### src/rtl/flood_pkg.sv
// flood_pkg: shared state, seed and LFSR tap constants for board
// and move generation blocks.
package flood_pkg;

  typedef enum logic [1:0] {
    IDLE,
    GEN,
    DONE,
    HOLD
  } state_t;

  localparam logic [15:0] DEFAULT_SEED = 16'hDAD7;
  localparam int MIN_SIZE = 2;
  localparam int MIN_COLORS = 2;

  // Bit i set means x^(i+1) is a term of the feedback polynomial.
  function automatic logic [63:0] lfsr_taps(input int w);
    logic [63:0] t;
    t = 64'h0;
    unique case (w)
      4:  t = 64'hC;
      8:  t = 64'hB8;
      12: t = 64'hE08;
      16: t = 64'hB400;
      24: t = 64'hE10000;
      32: t = 64'h80200003;
      default: t = (64'd1 << (w - 1)) | 64'd1;
    endcase
    return t;
  endfunction

endpackage

### src/rtl/lfsr_fib.sv
// lfsr_fib: Fibonacci LFSR, shift-left, feedback into bit 0.
// Load has priority over step.
module lfsr_fib #(
  parameter int WIDTH = 16,
  parameter logic [WIDTH-1:0] TAPS = 16'hB400
) (
  input  logic             CLOCK,
  input  logic             load,
  input  logic [WIDTH-1:0] seed,
  input  logic             step,
  output logic [WIDTH-1:0] value
);

  always_ff @(posedge CLOCK) begin
    if (load) begin
      value <= seed;
    end else if (step) begin
      value <= {value[WIDTH-2:0], ^(value & TAPS)};
    end
  end

endmodule

### src/rtl/board_gen.sv
// board_gen: fills a SIZE x SIZE board row-major with LFSR colours.
// Define BOARD_GEN_REJECT_EN for rejection sampling (uniform colours).
module board_gen
  import flood_pkg::*;
#(
  parameter int MAX_SIZE = 26,
  parameter int COLOR_W  = 3,
  parameter int LFSR_W   = 16
) (
  input  logic                            CLOCK,
  input  logic                            RESET_N,
  input  logic                            START,
  input  logic [LFSR_W-1:0]               SEED,
  input  logic [$clog2(MAX_SIZE+1)-1:0]   SIZE,
  input  logic [COLOR_W:0]                COLOR_NUM,
  output logic                            WR_EN,
  output logic [$clog2(MAX_SIZE)-1:0]     WR_ROW,
  output logic [$clog2(MAX_SIZE)-1:0]     WR_COL,
  output logic [COLOR_W-1:0]              WR_COLOR,
  output logic                            BUSY,
  output logic                            BOARD_READY,
  output logic                            CFG_ERR
);

  localparam int SW = $clog2(MAX_SIZE + 1);
  localparam int PW = $clog2(MAX_SIZE);
  localparam int CW = COLOR_W + 1;
  localparam int PRW = 8 + CW;

  localparam logic [63:0] TAPS64 = lfsr_taps(LFSR_W);
  localparam logic [LFSR_W-1:0] TAPS = TAPS64[LFSR_W-1:0];
  localparam logic [LFSR_W-1:0] SEED_DEF = LFSR_W'(DEFAULT_SEED);

  localparam logic [SW-1:0] SIZE_LO = SW'(MIN_SIZE);
  localparam logic [SW-1:0] SIZE_HI = SW'(MAX_SIZE);
  localparam logic [CW-1:0] COL_LO = CW'(MIN_COLORS);
  localparam logic [CW-1:0] COL_HI = CW'(2 ** COLOR_W);

  state_t            state;
  logic [SW-1:0]     size_q;
  logic [CW-1:0]     ncol_q;
  logic [PW-1:0]     row_q;
  logic [PW-1:0]     col_q;

  logic [LFSR_W-1:0] r_val;
  logic [LFSR_W-1:0] lfsr_seed;
  logic              lfsr_load;
  logic              lfsr_step;

  logic              cfg_ok;
  logic              start_ok;
  logic [CW-1:0]     cand;
  logic              accept;
  logic              last_col;
  logic              last_row;

  assign cfg_ok = (SIZE >= SIZE_LO) && (SIZE <= SIZE_HI) &&
                  (COLOR_NUM >= COL_LO) && (COLOR_NUM <= COL_HI);

  assign start_ok = (state == IDLE) && START && cfg_ok;

  // Reset reuses the load path so the register restarts at the default seed.
  assign lfsr_load = !RESET_N || start_ok;
  assign lfsr_seed = (!RESET_N || SEED == '0) ? SEED_DEF : SEED;
  assign lfsr_step = (state == GEN);

  lfsr_fib #(
    .WIDTH (LFSR_W),
    .TAPS  (TAPS)
  ) u_lfsr (
    .CLOCK (CLOCK),
    .load  (lfsr_load),
    .seed  (lfsr_seed),
    .step  (lfsr_step),
    .value (r_val)
  );

`ifdef BOARD_GEN_REJECT_EN
  assign cand   = {1'b0, r_val[COLOR_W-1:0]};
  assign accept = (cand < ncol_q);
`else
  logic [PRW-1:0] prod;
  assign prod   = PRW'(r_val[7:0]) * PRW'(ncol_q);
  assign cand   = prod[PRW-1:8];
  assign accept = 1'b1;
`endif

  logic unused_bits;
  assign unused_bits = ^{r_val, cand};

  assign last_col = (SW'(col_q) == size_q - SW'(1));
  assign last_row = (SW'(row_q) == size_q - SW'(1));

  assign BUSY = (state == GEN);

  always_ff @(posedge CLOCK) begin
    if (!RESET_N) begin
      state       <= IDLE;
      size_q      <= '0;
      ncol_q      <= '0;
      row_q       <= '0;
      col_q       <= '0;
      WR_EN       <= 1'b0;
      WR_ROW      <= '0;
      WR_COL      <= '0;
      WR_COLOR    <= '0;
      BOARD_READY <= 1'b0;
      CFG_ERR     <= 1'b0;
    end else begin
      WR_EN   <= 1'b0;
      CFG_ERR <= 1'b0;
      unique case (state)
        IDLE: begin
          BOARD_READY <= 1'b0;
          if (START) begin
            if (cfg_ok) begin
              state  <= GEN;
              size_q <= SIZE;
              ncol_q <= COLOR_NUM;
              row_q  <= '0;
              col_q  <= '0;
            end else begin
              CFG_ERR <= 1'b1;
              state   <= HOLD;
            end
          end
        end
        GEN: begin
          if (!START) begin
            state <= IDLE;
          end else if (accept) begin
            WR_EN    <= 1'b1;
            WR_ROW   <= row_q;
            WR_COL   <= col_q;
            WR_COLOR <= cand[COLOR_W-1:0];
            if (last_col) begin
              col_q <= '0;
              if (last_row) begin
                state <= DONE;
              end else begin
                row_q <= row_q + PW'(1);
              end
            end else begin
              col_q <= col_q + PW'(1);
            end
          end
        end
        DONE: begin
          // Ready rises one cycle after the last write, never alongside it.
          BOARD_READY <= 1'b1;
          if (!START && BOARD_READY) begin
            state       <= IDLE;
            BOARD_READY <= 1'b0;
          end
        end
        HOLD: begin
          if (!START) begin
            state <= IDLE;
          end
        end
        default: state <= IDLE;
      endcase
    end
  end

endmodule

### config.mk
export PLATFORM = ihp-sg13g2
export DESIGN_NAME = board_gen
export DESIGN_NICKNAME = d
export VERILOG_FILES = /design/src/rtl/flood_pkg.sv /design/src/rtl/lfsr_fib.sv /design/src/rtl/board_gen.sv
export SDC_FILE = /design/constraint.sdc
export NUM_CORES = 1
export LEC_CHECK = 0
export ABC_AREA = 1
export BUFFER_PORTS_ARGS = -buffer_cell sg13g2_buf_1
export CAP_MARGIN = 40
export CORE_MARGIN = 25
export CORE_UTILIZATION = 53
export CTS_CLUSTER_DIAMETER = 30
export DETAILED_ROUTE_END_ITERATION = 16
export PLACE_DENSITY = 0.82
export SLEW_MARGIN = 20
export SYNTH_ARGS = -nofsm -noshare
export SYNTH_HDL_FRONTEND = slang
export SYNTH_HIERARCHICAL = 1
export SYNTH_SLANG_ARGS = --single-unit
### constraint.sdc
create_clock -name CLOCK -period 1.6 [get_ports CLOCK]
set_input_delay 0.08 -clock CLOCK [delete_from_list [all_inputs] [get_ports CLOCK]]
set_output_delay 0.08 -clock CLOCK [all_outputs]
set_load 0.02 [all_outputs]
== Yosys cells after proc, flatten, opt, wreduce, memory -nomap -nowiden ==
Cells that the tools add are included.

* Output and inout port bits: 17
* Register bits: 53
* Input port bits: 28

* Reductions and logical operators: 23
* Add/subtract/negate cells: 3
* Multiply operators: 1
* Order comparisons: 4
* Equality and inequality tests: 14
* Mux-type cells: 24

{| class="wikitable"
|+ Operators by type and width
! kind !! count
|-
| $mux W16 || 3
|-
| $mux W5 || 7
|-
| $pmux W5 S2 || 2
|-
| $logic_not A16 Y1 || 1
|-
| $reduce_xor A16 Y1 || 1
|-
| $mux W2 || 7
|-
| $ne A2 B2 Y1 const B || 6
|-
| $mul A8 B4 Y11 || 1
|-
| $add A5 B1 Y5 const B || 2
|-
| $eq A5 B5 Y1 || 2
|-
| $pmux W2 S4 || 1
|-
| $logic_and A1 B1 Y1 || 6
|-
| $ne A3 B2 Y1 const B || 2
|-
| $reduce_and A3 Y1 || 2
|-
| $reduce_and A6 Y1 || 1
|-
| $reduce_bool A2 Y1 || 3
|-
| $ge A5 B2 Y1 const B || 1
|-
| $le A5 B5 Y1 const B || 1
|-
| $reduce_and A5 Y1 || 1
|-
| $sub A5 B1 Y5 const B || 1
|-
| $eq A2 B2 Y1 const B || 2
|-
| $ge A4 B2 Y1 const B || 1
|-
| $le A4 B4 Y1 const B || 1
|-
| $reduce_and A2 Y1 || 2
|-
| 8 further kinds || 12
|}

== Longest topological paths before layout ==
Gate-level depths: netlist of the first run.

* Depth after elaboration: 7
* Mapped depth: 23

== Cells and area by module ==
Netlist of the first run, hierarchy kept.

{| class="wikitable"
|+ Modules (own cells, without submodules)
! module !! seq. area each (um^2) !! times used !! cells an instance !! area each (um^2)
|-
| board_gen || 1812.6 || 1 || 388 || 4884.3
|-
| lfsr_fib || 783.8 || 1 || 91 || 1449.6
|}

== Least setup slack after synthesis of the first run ==
OpenSTA, ideal clock, no wires.

* Path type: flip-flop to flip-flop
* Start: register size_q[0]
* End: register row_q[4]
* Path slack: 0.066 ns
* Buffers on the path: 0
* Stages on the path, launching flop included: 15
* Arrival time: 1.409 ns
* Library setup time: 0.125 ns
* Path through: dfrbpq_1 nor2_2 nand3b_1 xnor2_1 xnor2_1 nand4_1 a21o_1 a21oi_1 inv_1 nor2_2 nand2_2 nor2_2 nand2_2 o21ai_1 a21oi_1

* Cells in the longest elaborated chain, start to end: 4
* Elaborated cells between the ends (all ways): 6

{| class="wikitable"
|+ Ends and longest elaborated chain
! what !! line !! text
|-
| from (decl) || board_gen.sv:40 || <nowiki>logic [SW-1:0] size_q;</nowiki>
|-
| from (signal assigned) || board_gen.sv:99 || <nowiki>size_q <= '0;</nowiki>
|-
| from (signal assigned) || board_gen.sv:118 || <nowiki>size_q <= SIZE;</nowiki>
|-
| $sub A5 B1 Y5 * || board_gen.sv:91, board_gen.sv:92 ||
|-
| $eq A5 B5 Y1, on equally long branches || board_gen.sv:92, board_gen.sv:91 ||
|-
| $ne A2 B2 Y1 (no source line) / $ne A2 B1 Y1 (equally long branches) || -- ||
|-
| $reduce_and A6 Y1 (no source line) * || -- ||
|-
| to (signal assigned) || board_gen.sv:141 || <nowiki>row_q <= row_q + PW'(1);</nowiki>
|-
| to (decl) || board_gen.sv:42 || <nowiki>logic [PW-1:0] row_q;</nowiki>
|}

Every way passes the cells marked *; elsewhere a longest branch is shown, timed or not.
A chain may end at the register's enable or synchronous reset.

== Worst setup path after layout of the first run ==
Same ends and word-level chain as after synthesis.

==> flow_summary_export.csv, run 1 <==
group,metric,value,unit
sta,worst_pin_slew,0.343,ns
critical_path,path_common_cell,"nor2_2",
yosys,syn_inst,479,
critical_path,r2r_cells,14,
drt,routedWlPerCell,18.9,um
sta,slew_viol_final,0,
yosys,synth_mux_area_share,0,%
yosys,syn_area,0.00633,mm2
critical_path,critical_path.startpoint,"size_q[0]",
drt,drc,0,
floorplanning,fp.coreArea,0.0115,mm2
yosys,synth.distinct_cells,28,
clock_tree,clk_latency,0.23,ns
yosys,avgSynthCellArea,13.2,um2
sta,hold_viol,0,
clock_tree,postCtsHoldBufs,0,
critical_path,path_buf_inv,2,
critical_path,required,1.71,ns
drt,wl,11.5,mm
floorplanning,start_util,55.2,%
grt,grt_pass1_vias,3184,
critical_path,crit_chain,"nor2_2 -> buf_2 -> xnor2_1 -> xnor2_1 -> nand4_1 -> a21o_1 -> a21oi_2 -> inv_2 -> nor2_2 -> nand2_2 -> nor2_2 -> nand2_2 -> o21ai_1 -> a21oi_1",
clock_tree,cts-root-buf,"buf_4",
placement,numPortBuffers,44,
power_and_ir_drop,power.internal,2.37,mW
critical_path,arrival,1.77,ns
grt,grt_max_degree,9,
power_and_ir_drop,irDropWorstVdd,7.87,mV
power_and_ir_drop,p_per_area,417,mW/mm2
sta,fmax,0.604,GHz
floorplanning,die_area,0.0254,mm2
sta,fin_crit,1.66,ns
drt,drtIter0Drc,201,
layout,diodes,0,
status,violations,"setup timing",
critical_path,crit_family,"simple AND/OR/NAND/NOR gates",
sta,drv_fanout,0,
clock_tree,tritoncts,"done",
placement,place_congestion,0.481,
power_and_ir_drop,pwr-share-comb,17.4,%
drt,avgViaCountPerCell,5.32,
yosys,synth_top_area_share,41.0,%
critical_path,critical_path_depth,14,
critical_path,worstSetupPathType,"flop to flop",
sta,whs,0.0295,ns
power_and_ir_drop,p_clk_share,16.4,%
power_and_ir_drop,swShare,22.4,%
layout,drive_gt1_share,8.52,%
yosys,yosys.area_share.simple,31.1,%
yosys,synth_comb_area_leader,"simple AND/OR/NAND/NOR gates",
hold_path,hp-class,"primary input to flop",
layout,fin_nets,637,
clock_tree,h-tree-depth,3,
floorplanning,io_pins,45,
clock_tree,cts_buffers,9,
floorplanning,dieWidth,159,um
yosys,synthXorXnorAreaFrac,8.02,%
critical_path,cp_max_fo,3,
drt,vias,3246,
clock_tree,clk_pin_slew,0.05,ns
floorplanning,rows,28,
yosys,synth-main-ff-cell,"dfrbpq_1",
layout,utilization,63.7,%
clock_tree,clockBufferDepth,2,
power_and_ir_drop,switchingPower,683,uW
sta,relSlewSlack,86.3,%
drt,dr.pass1.iters,4,
placement,post-place-ws,-0.0511,ns
layout,final_area,0.00731,mm2
placement,dpl.hpwl,9.34,mm
yosys,synth_area_leaders,"dfrbpq_1 41%, nand2_1 13%, xnor2_1 6.4%, a21oi_1 6.2%, inv_1 4.7%",
critical_path,endpoint_kind,"flop",
grt,grt_pass1_wl,18.8,mm
yosys,synth_compound_area_share,11.7,%
hold_path,whs_path_depth,3,
critical_path,cpPeakStageDelay,0.20,ns
grt,antenna_found_initial,0,
placement,postPlaceCellArea,0.00701,mm2
yosys,ys_ff_latch,53,
grt,track_usage,6.18,%
sta,tns,-0.0941,ns
status,outcome,"finished with violations",
yosys,ys_seq_area_share,41.0,%
yosys,ys_warn_count,4,
sta,rsz0062_at_grt,"yes",
hold_path,worstHoldStart,"SIZE[0]",
grt,grt-ovfl-total,0,
sta,setup_violations,3,
sta,finClkSkew,0.00533,ns
power_and_ir_drop,seqPwrFrac,66.2,%
layout,final_common_cell,"nand2_1",
yosys,synth_top_area_cell,"dfrbpq_1",
flow_run,max_cap_violations,0,
critical_path,r2r-start,"size_q[0]",
floorplanning,taps,0,
floorplanning,fp.dieH,159,um
sta,fin_ws,-0.0551,ns
clock_tree,clock-sinks,53,
drt,antenna_left,0,
critical_path,critical_path.startpoint_type,"flop",
layout,layout_common_cells,"106 x nand2_1, 81 x buf_1, 57 x inv_1",
power_and_ir_drop,leakage,284,nW
sta,finalCritPeriodShare,103,%
critical_path,cpMaxStageDelayCell,"dfrbpq_2",
layout,area_growth,15.4,%
==> flip-flops by register name, indices dropped and copies added (netlist names) <==
signal	flops
ncol_q	4
WR_EN	1
state	2
size_q	5
WR_ROW	5
CFG_ERR	1
col_q	5
u_lfsr/value	16
WR_COL	5
WR_COLOR	3
BOARD_READY	1
row_q	5
==> cell families after synthesis <==
logic type,count (synthesis)
buffers and inverters,70
other,2
AND/OR/NAND/NOR,240
AO/OA/AOI/OAI,79
flip-flops,53
XOR/XNOR,35
==> cell type report <==
class                   count  area [um2]
clock buffers               9         131
fillers                   637        4170
inverters                  55         301
clock inverters             3        16.3
repair buffers             83         606
flip-flops and latches     53        2610
multi-input cells         354        3260
tie cells                  53         385
==> routing by layer <==
layer   track usage (%)  vias up  routed length (um)
Metal4                0        0                 309
Metal3             9.40       77                4800
Metal5                0        -                   0
Metal2             16.1     1387                6420
Metal1                -     1782                   -
==> power by group through the flow <==
stage          Combinational (mW)  Sequential [mW]  Clock [mW]
2_1_floorplan               0.381             2.03           0
3_3_place_gp                0.485             2.03           0
3_5_place_dp                0.505             2.04           0
4_1_cts                     0.513             2.02       0.514
5_1_grt                     0.605             2.03       0.561
6_report                    0.532             2.02       0.500
==> per-stage QoR <==
step,instances,power (mW)
after floorplan,530,2.41
after global routing,610,3.19
after CTS,606,3.04
after global placement,586,2.52
after detailed placement,586,2.54
final,610,3.05
==> cells in the mapped netlist, types with 5 or more instances <==
| cell type | number |
|---|---|
| nand2_1 | 113 |
| inv_1 | 55 |
| dfrbpq_1 | 53 |
| a21oi_1 | 43 |
| nor2_1 | 37 |
| nand3_1 | 28 |
| o21ai_1 | 28 |
| xnor2_1 | 28 |
| nand2b_1 | 15 |
| nand2_2 | 14 |
| nor3_1 | 10 |
| xor2_1 | 7 |
| buf_1 | 6 |
| nor2b_1 | 6 |
| nor4_1 | 6 |
| a22oi_1 | 5 |
| buf_8 | 5 |
==> repair_timing <==
item,in CTS,in global routing
setup buffers,8,6
setup endpoints to repair,3,10
pin swaps,6,20
resized for setup,6,14
==> final timing paths <==
path	endpoint	slack, ns
setup reg to reg	row_q[4]	-0.06
setup / recovery	row_q[4]	-0.06
hold / removal	size_q[0]	0.03
hold reg to reg	col_q[2]	0.30
==> worst min-delay path: cells and delay by family <==
| family | cells | cell delay (ns) |
|---|---|---|
| AO/OA/AOI/OAI | 1 | 0.05 |
| buffers and inverters | 2 | 0.09 |
(Power assumes the default switching activity.)
==> run 2, diff against run 1 <==
MAX_ROUTING_LAYER = Metal4   (was default)
==> run 2 against run 1 <==
Against the previous run: the flow still finishes with violations (setup timing); clock power is 0.8% higher; sequential cell count did not move; count of clock-buffer cells in the layout unchanged; critical endpoint is now WR_COLOR[2]; largest power group unchanged; highest routed layer unchanged.
==> flow_summary_export.csv, run 2 (synthesized netlist as in run 1, its figures left out) <==
group,metric,value,unit
power_and_ir_drop,p_total,3.07,mW
layout,area_growth,17.2,%
drt,vias,3251,
critical_path,cp_max_fo,6,
grt,grt_pass1_wl,18.8,mm
power_and_ir_drop,leakage,279,nW
drt,wl,11.8,mm
grt,grt_pass1_vias,3210,
critical_path,required,1.71,ns
clock_tree,clk_pin_slew,0.06,ns
placement,post-place-ws,-0.0511,ns
drt,antenna_left,0,
clock_tree,clockBufferDepth,2,
floorplanning,fp.dieH,159,um
layout,final_cells,616,
drt,drtIter0Drc,187,
sta,fmax,0.603,GHz
critical_path,cpMaxStageDelayCell,"dfrbpq_2",
status,violations,"setup timing",
sta,whs,0.0272,ns
floorplanning,fp.coreArea,0.0115,mm2
critical_path,critical_path.startpoint_type,"flop",
drt,wl_metal2,6.60,mm
layout,largest_reg_flops,16,
sta,relSlewSlack,86.0,%
sta,finClkSkew,0.00883,ns
power_and_ir_drop,p_per_area,414,mW/mm2
layout,final_area,0.00742,mm2
layout,layout_common_cells,"99 x nand2_1, 84 x buf_1, 55 x inv_1",
floorplanning,rows,28,
clock_tree,clk_latency,0.23,ns
drt,drc,0,
placement,postPlaceCellArea,0.00701,mm2
status,outcome,"finished with violations",
grt,track_usage,8.57,%
clock_tree,clock-sinks,53,
sta,rsz0062_at_grt,"yes",
clock_tree,cts_buffers,9,
critical_path,path_common_cell,"nand2_2",
clock_tree,tritoncts,"done",
sta,drv_fanout,0,
layout,top_register,"u_lfsr/value",
grt,antenna_found_initial,0,
placement,place_inst,586,
drt,routedWlPerCell,19.2,um
sta,setup_violations,4,
sta,fin_crit,1.66,ns
drt,wl_metal4,351,um
clock_tree,postCtsHoldBufs,0,
sta,hold_viol,0,
layout,diodes,0,
power_and_ir_drop,irDropWorstVdd,5.43,mV
flow_run,max_cap_violations,0,
clock_tree,h-tree-depth,3,
sta,fin_ws,-0.0596,ns
floorplanning,dieWidth,159,um
placement,numPortBuffers,44,
sta,slew_viol_final,0,
critical_path,arrival,1.77,ns
drt,dr.pass1.iters,4,
critical_path,cpPeakStageDelay,0.25,ns
sta,finalCritPeriodShare,104,%
layout,nFillCells,628,
critical_path,worstSetupPathType,"flop to flop",
layout,final_common_cell,"nand2_1",
grt,grt_max_degree,9,
drt,avgViaCountPerCell,5.28,
critical_path,crit_chain,"nand2_2 -> xnor2_1 -> xnor2_1 -> xor2_1 -> xnor2_1 -> buf_1 -> a21oi_2 -> nand2_2 -> nand3_1 -> nand2_2 -> nand2_2 -> nand2_2 -> nand2_2 -> nand2_2 -> a21oi_2",
floorplanning,taps,0,
hold_path,hp-class,"primary input to flop",
placement,dpl.hpwl,9.34,mm
layout,drive_gt1_share,11.7,%
drt,wl_metal3,4.86,mm
floorplanning,start_util,55.2,%
floorplanning,die_area,0.0254,mm2
placement,place_congestion,0.591,
sta,worst_pin_slew,0.351,ns
critical_path,endpoint_kind,"flop",
grt,grt-ovfl-total,0,
layout,fin_nets,643,
clock_tree,cts-root-buf,"buf_4",
floorplanning,io_pins,45,
run 2: area by class of cell:
| type | count | area [um2] | share of cell area, % |
|---|---|---|---|
| clock inverter | 3 | 16.3 | 0.220 |
| inverter | 55 | 305 | 4.11 |
| tie | 53 | 385 | 5.18 |
| multi-input combinational | 354 | 3320 | 44.7 |
| clock buffer | 9 | 131 | 1.76 |
| timing repair buffer | 89 | 655 | 8.82 |
| sequential | 53 | 2610 | 35.2 |
run 2: stage by stage:
stage,TNS (ns),utilization [%]
4_1_cts,-0.0568,63.0
3_5_place_dp,-0.0910,61.1
3_3_place_gp,0,61.1
5_1_grt,-0.860,64.6
6_report,-0.110,64.6
2_1_floorplan,0,-
run 2: metal layers:
layer	part of all wire, %	global-route usage [%]	up-vias
Metal1	-	-	1794
Metal2	56	16.1	1394
Metal3	41	9.41	63
Metal4	3.0	0	0
Metal5	0	-	-
run 2: worst max-delay path: cells and delay by family, from the launching register on:
family	cells	cell delay [ns]
XOR/XNOR	4	0.57
AND/OR/NAND/NOR	8	0.49
flip-flops	1	0.25
buffers and inverters	1	0.11
AO/OA/AOI/OAI	2	0.11
run 2: power by group:
group | total (mW) | switching, mW | internal [mW]
sequential | 2.02 | 0.0768 | 1.94
combinational | 0.550 | 0.330 | 0.220
clock | 0.504 | 0.290 | 0.214
total | 3.07 | 0.697 | 2.37
run 2: worst paths after layout:
kind | startpoint | to | slack (ns) | cells after the start
setup / recovery | ncol_q[3] | WR_COLOR[2] | -0.06 | 15
hold / removal | SIZE[0] | size_q[0] | 0.03 | 3
setup reg to reg | ncol_q[3] | WR_COLOR[2] | -0.06 | 15
hold reg to reg | col_q[2] | col_q[2] | 0.30 | 2
run 2: timing repair:
| action | in CTS | in global routing |
|---|---|---|
| resized for setup | 6 | 34 |
| setup buffers | 8 | 14 |
| pin swaps | 6 | 29 |
| endpoints found under the setup margin | 3 | 10 |
==> run 3, diff against run 2 <==
--- a/config.mk
+++ b/config.mk
@@ -11,3 +11,3 @@
 export CORE_MARGIN = 25
-export CORE_UTILIZATION = 53
+export CORE_UTILIZATION = 55
 export CTS_CLUSTER_DIAMETER = 30
@@ -15,4 +15,3 @@
 export MAX_ROUTING_LAYER = Metal4
-export PLACE_DENSITY = 0.82
-export SLEW_MARGIN = 20
+export PLACE_DENSITY = 0.81
 export SYNTH_ARGS = -nofsm -noshare
==> constraint.sdc (replaced) <==
create_clock -name CLOCK -period 1.81 [get_ports CLOCK]
set_input_delay 0 -clock CLOCK [delete_from_list [all_inputs] [get_ports CLOCK]]
set_output_delay 0 -clock CLOCK [all_outputs]
set_load 0.02 [all_outputs]
==> run 3 against run 2 <==
Against the previous run: the run now ends clean; final area decreased by 0.61%; sequential share of layout area increased by 0.14 points; wire length decreased by 1.7%; combinational power decreased by 16%; first-iteration DRC count increased by 3.7%; core utilization increased by 0.76 points; cell count decreased by 0.32%; global-route usage increased by 0.64 points; via count increased by 0.62%; fmax decreased by 3.0%; count of clock-buffer cells in the layout unchanged; critical endpoint is now row_q[4]; highest routed layer unchanged.
==> flow_summary_export.csv, run 3 (synthesized netlist as in run 1, its figures left out) <==
group,metric,value,unit
critical_path,cp_max_fo,5,
power_and_ir_drop,leakage,272,nW
sta,hold_viol,0,
drt,drc,0,
sta,rsz0062_at_grt,"yes",
grt,antenna_found_initial,0,
floorplanning,fp.dieH,157,um
critical_path,required,1.92,ns
layout,final_common_cell,"nand2_1",
flow_run,max_cap_violations,0,
floorplanning,die_area,0.0247,mm2
layout,area_growth,16.5,%
critical_path,arrival,1.83,ns
sta,whs,0.0425,ns
drt,wl,11.6,mm
clock_tree,tritoncts,"done",
clock_tree,clk_latency,0.24,ns
grt,track_usage,9.21,%
drt,vias,3271,
sta,drv_fanout,0,
floorplanning,fp.coreArea,0.0113,mm2
power_and_ir_drop,power.internal,2.09,mW
layout,final_area,0.00738,mm2
placement,numPortBuffers,44,
clock_tree,clockBufferDepth,2,
power_and_ir_drop,p_per_area,364,mW/mm2
status,outcome,"finished, final reports clean",
power_and_ir_drop,switchingPower,596,uW
floorplanning,taps,0,
power_and_ir_drop,irDropWorstVdd,5.99,mV
floorplanning,start_util,56.2,%
power_and_ir_drop,pwr-share-comb,17.1,%
sta,finClkSkew,0.00809,ns
layout,largest_reg_flops,16,
grt,grt-ovfl-total,0,
sta,worst_pin_slew,0.266,ns
hold_path,hp-class,"primary input to flop",
layout,layout_common_cells,"112 x nand2_1, 78 x buf_1, 57 x inv_1",
clock_tree,clk_pin_slew,0.05,ns
layout,fin_nets,641,
placement,postPlaceCellArea,0.00697,mm2
sta,relSlewSlack,89.4,%
critical_path,critical_path.startpoint_type,"flop",
clock_tree,h-tree-depth,3,
sta,finalCritPeriodShare,94.6,%
floorplanning,dieWidth,157,um
sta,fmax,0.584,GHz
drt,drtIter0Drc,194,
sta,slew_viol_final,0,
placement,place_congestion,0.658,
power_and_ir_drop,swShare,22.2,%
critical_path,path_common_cell,"nor2_2",
grt,grt_pass1_wl,18.7,mm
critical_path,cpMaxStageDelayCell,"dfrbpq_2",
sta,fin_crit,1.71,ns
critical_path,crit_chain,"nor2_2 -> nand3b_1 -> xnor2_1 -> xnor2_1 -> nand4_1 -> a21o_1 -> a21oi_2 -> inv_2 -> nor2_2 -> nand2_2 -> nor2_2 -> nand2_2 -> o21ai_1 -> a21oi_1",
power_and_ir_drop,seqPwrFrac,66.6,%
critical_path,cpPeakStageDelay,0.21,ns
drt,dr.pass1.iters,4,
grt,grt_pass1_vias,3211,
drt,avgViaCountPerCell,5.33,
layout,drive_gt1_share,6.35,%
sta,setup_violations,0,
power_and_ir_drop,p_clk_share,16.3,%
clock_tree,cts-root-buf,"buf_4",
layout,diodes,0,
grt,grt_max_degree,9,
critical_path,endpoint_kind,"flop",
drt,routedWlPerCell,18.9,um
floorplanning,io_pins,45,
drt,antenna_left,0,
placement,dpl.hpwl,9.44,mm
floorplanning,rows,28,
clock_tree,cts_buffers,9,
layout,top_register,"u_lfsr/value",
critical_path,worstSetupPathType,"flop to flop",
clock_tree,clock-sinks,53,
## run 3: changes by cell type in the layout (fill, tap and decap cells not counted), moves of 3 or more
cell           before  now
nor2_1             31   37
buf_1              84   78
buf_2               5    0
nor2_2             10    4
dfrbpq_2            9    6
dfrbpq_1           44   47
dlygate4sd3_1       0    9
nand2_1            99  112
nand2_2            28   15
## run 3: power groups by stage
stage	Sequential (mW)	Combinational, mW	Clock [mW]
floorplan	1.80	0.337	0
global placement	1.80	0.411	0
detailed placement	1.81	0.429	0
CTS	1.79	0.445	0.451
global route	1.80	0.521	0.495
finish	1.79	0.461	0.437
## run 3: final cells by class
| class | instances | area, um2 |
|---|---|---|
| clock buffers | 9 | 131 |
| tie cells | 53 | 385 |
| inverters | 55 | 301 |
| flip-flops and latches | 53 | 2610 |
| fillers | 606 | 3900 |
| multi-input cells | 354 | 3220 |
| repair buffers | 87 | 713 |
| clock inverters | 3 | 16.3 |
## run 3: layer usage
layer	part of all wire [%]	vias to the layer above	routed length [um]	global-route usage, %
Metal1	-	1793	-	-
Metal2	56	1411	6530	17.7
Metal3	41	67	4780	9.71
Metal4	2.6	0	297	0.0941
Metal5	0	-	0	-
## run 3: what timing repair did
item	4_1_cts	5_1_grt
hold endpoints to repair	9	0
endpoints found under the setup margin	0	4
hold buffers	9	0
setup buffers	0	13
gates resized for setup	0	9
## run 3: worst paths after layout
check        cells past startpoint                to  slack (ns)        startpoint
max reg2reg                     14          row_q[4]         0.1         size_q[0]
min                              4  u_lfsr/value[13]        0.04          SEED[13]
min reg2reg                      2  u_lfsr/value[11]        0.30  u_lfsr/value[11]
max                             14          row_q[4]         0.1         size_q[0]
## run 3: worst max-delay path, delay by kind of cell (launching register included)
kind | cells | cell delay (ns)
AO/OA/AOI/OAI | 4 | 0.39
XOR/XNOR | 2 | 0.30
buffers and inverters | 1 | 0.04
flip-flops | 1 | 0.21
AND/OR/NAND/NOR | 7 | 0.68
## run 3: per-stage QoR
| step | TNS (ns) | setup WS [ns] | utilization, % | std cells | power (mW) |
|---|---|---|---|---|---|
| after floorplan | 0 | 0.276 | - | 530 | 2.13 |
| final | 0 | 0.0984 | 65.4 | 614 | 2.69 |
| after detailed placement | 0 | 0.0560 | 61.8 | 580 | 2.24 |
| after CTS | 0 | 0.0435 | 64.4 | 601 | 2.68 |
| after global routing | -0.145 | -0.0656 | 65.4 | 614 | 2.82 |
| after global placement | 0 | 0.195 | 61.8 | 580 | 2.21 |
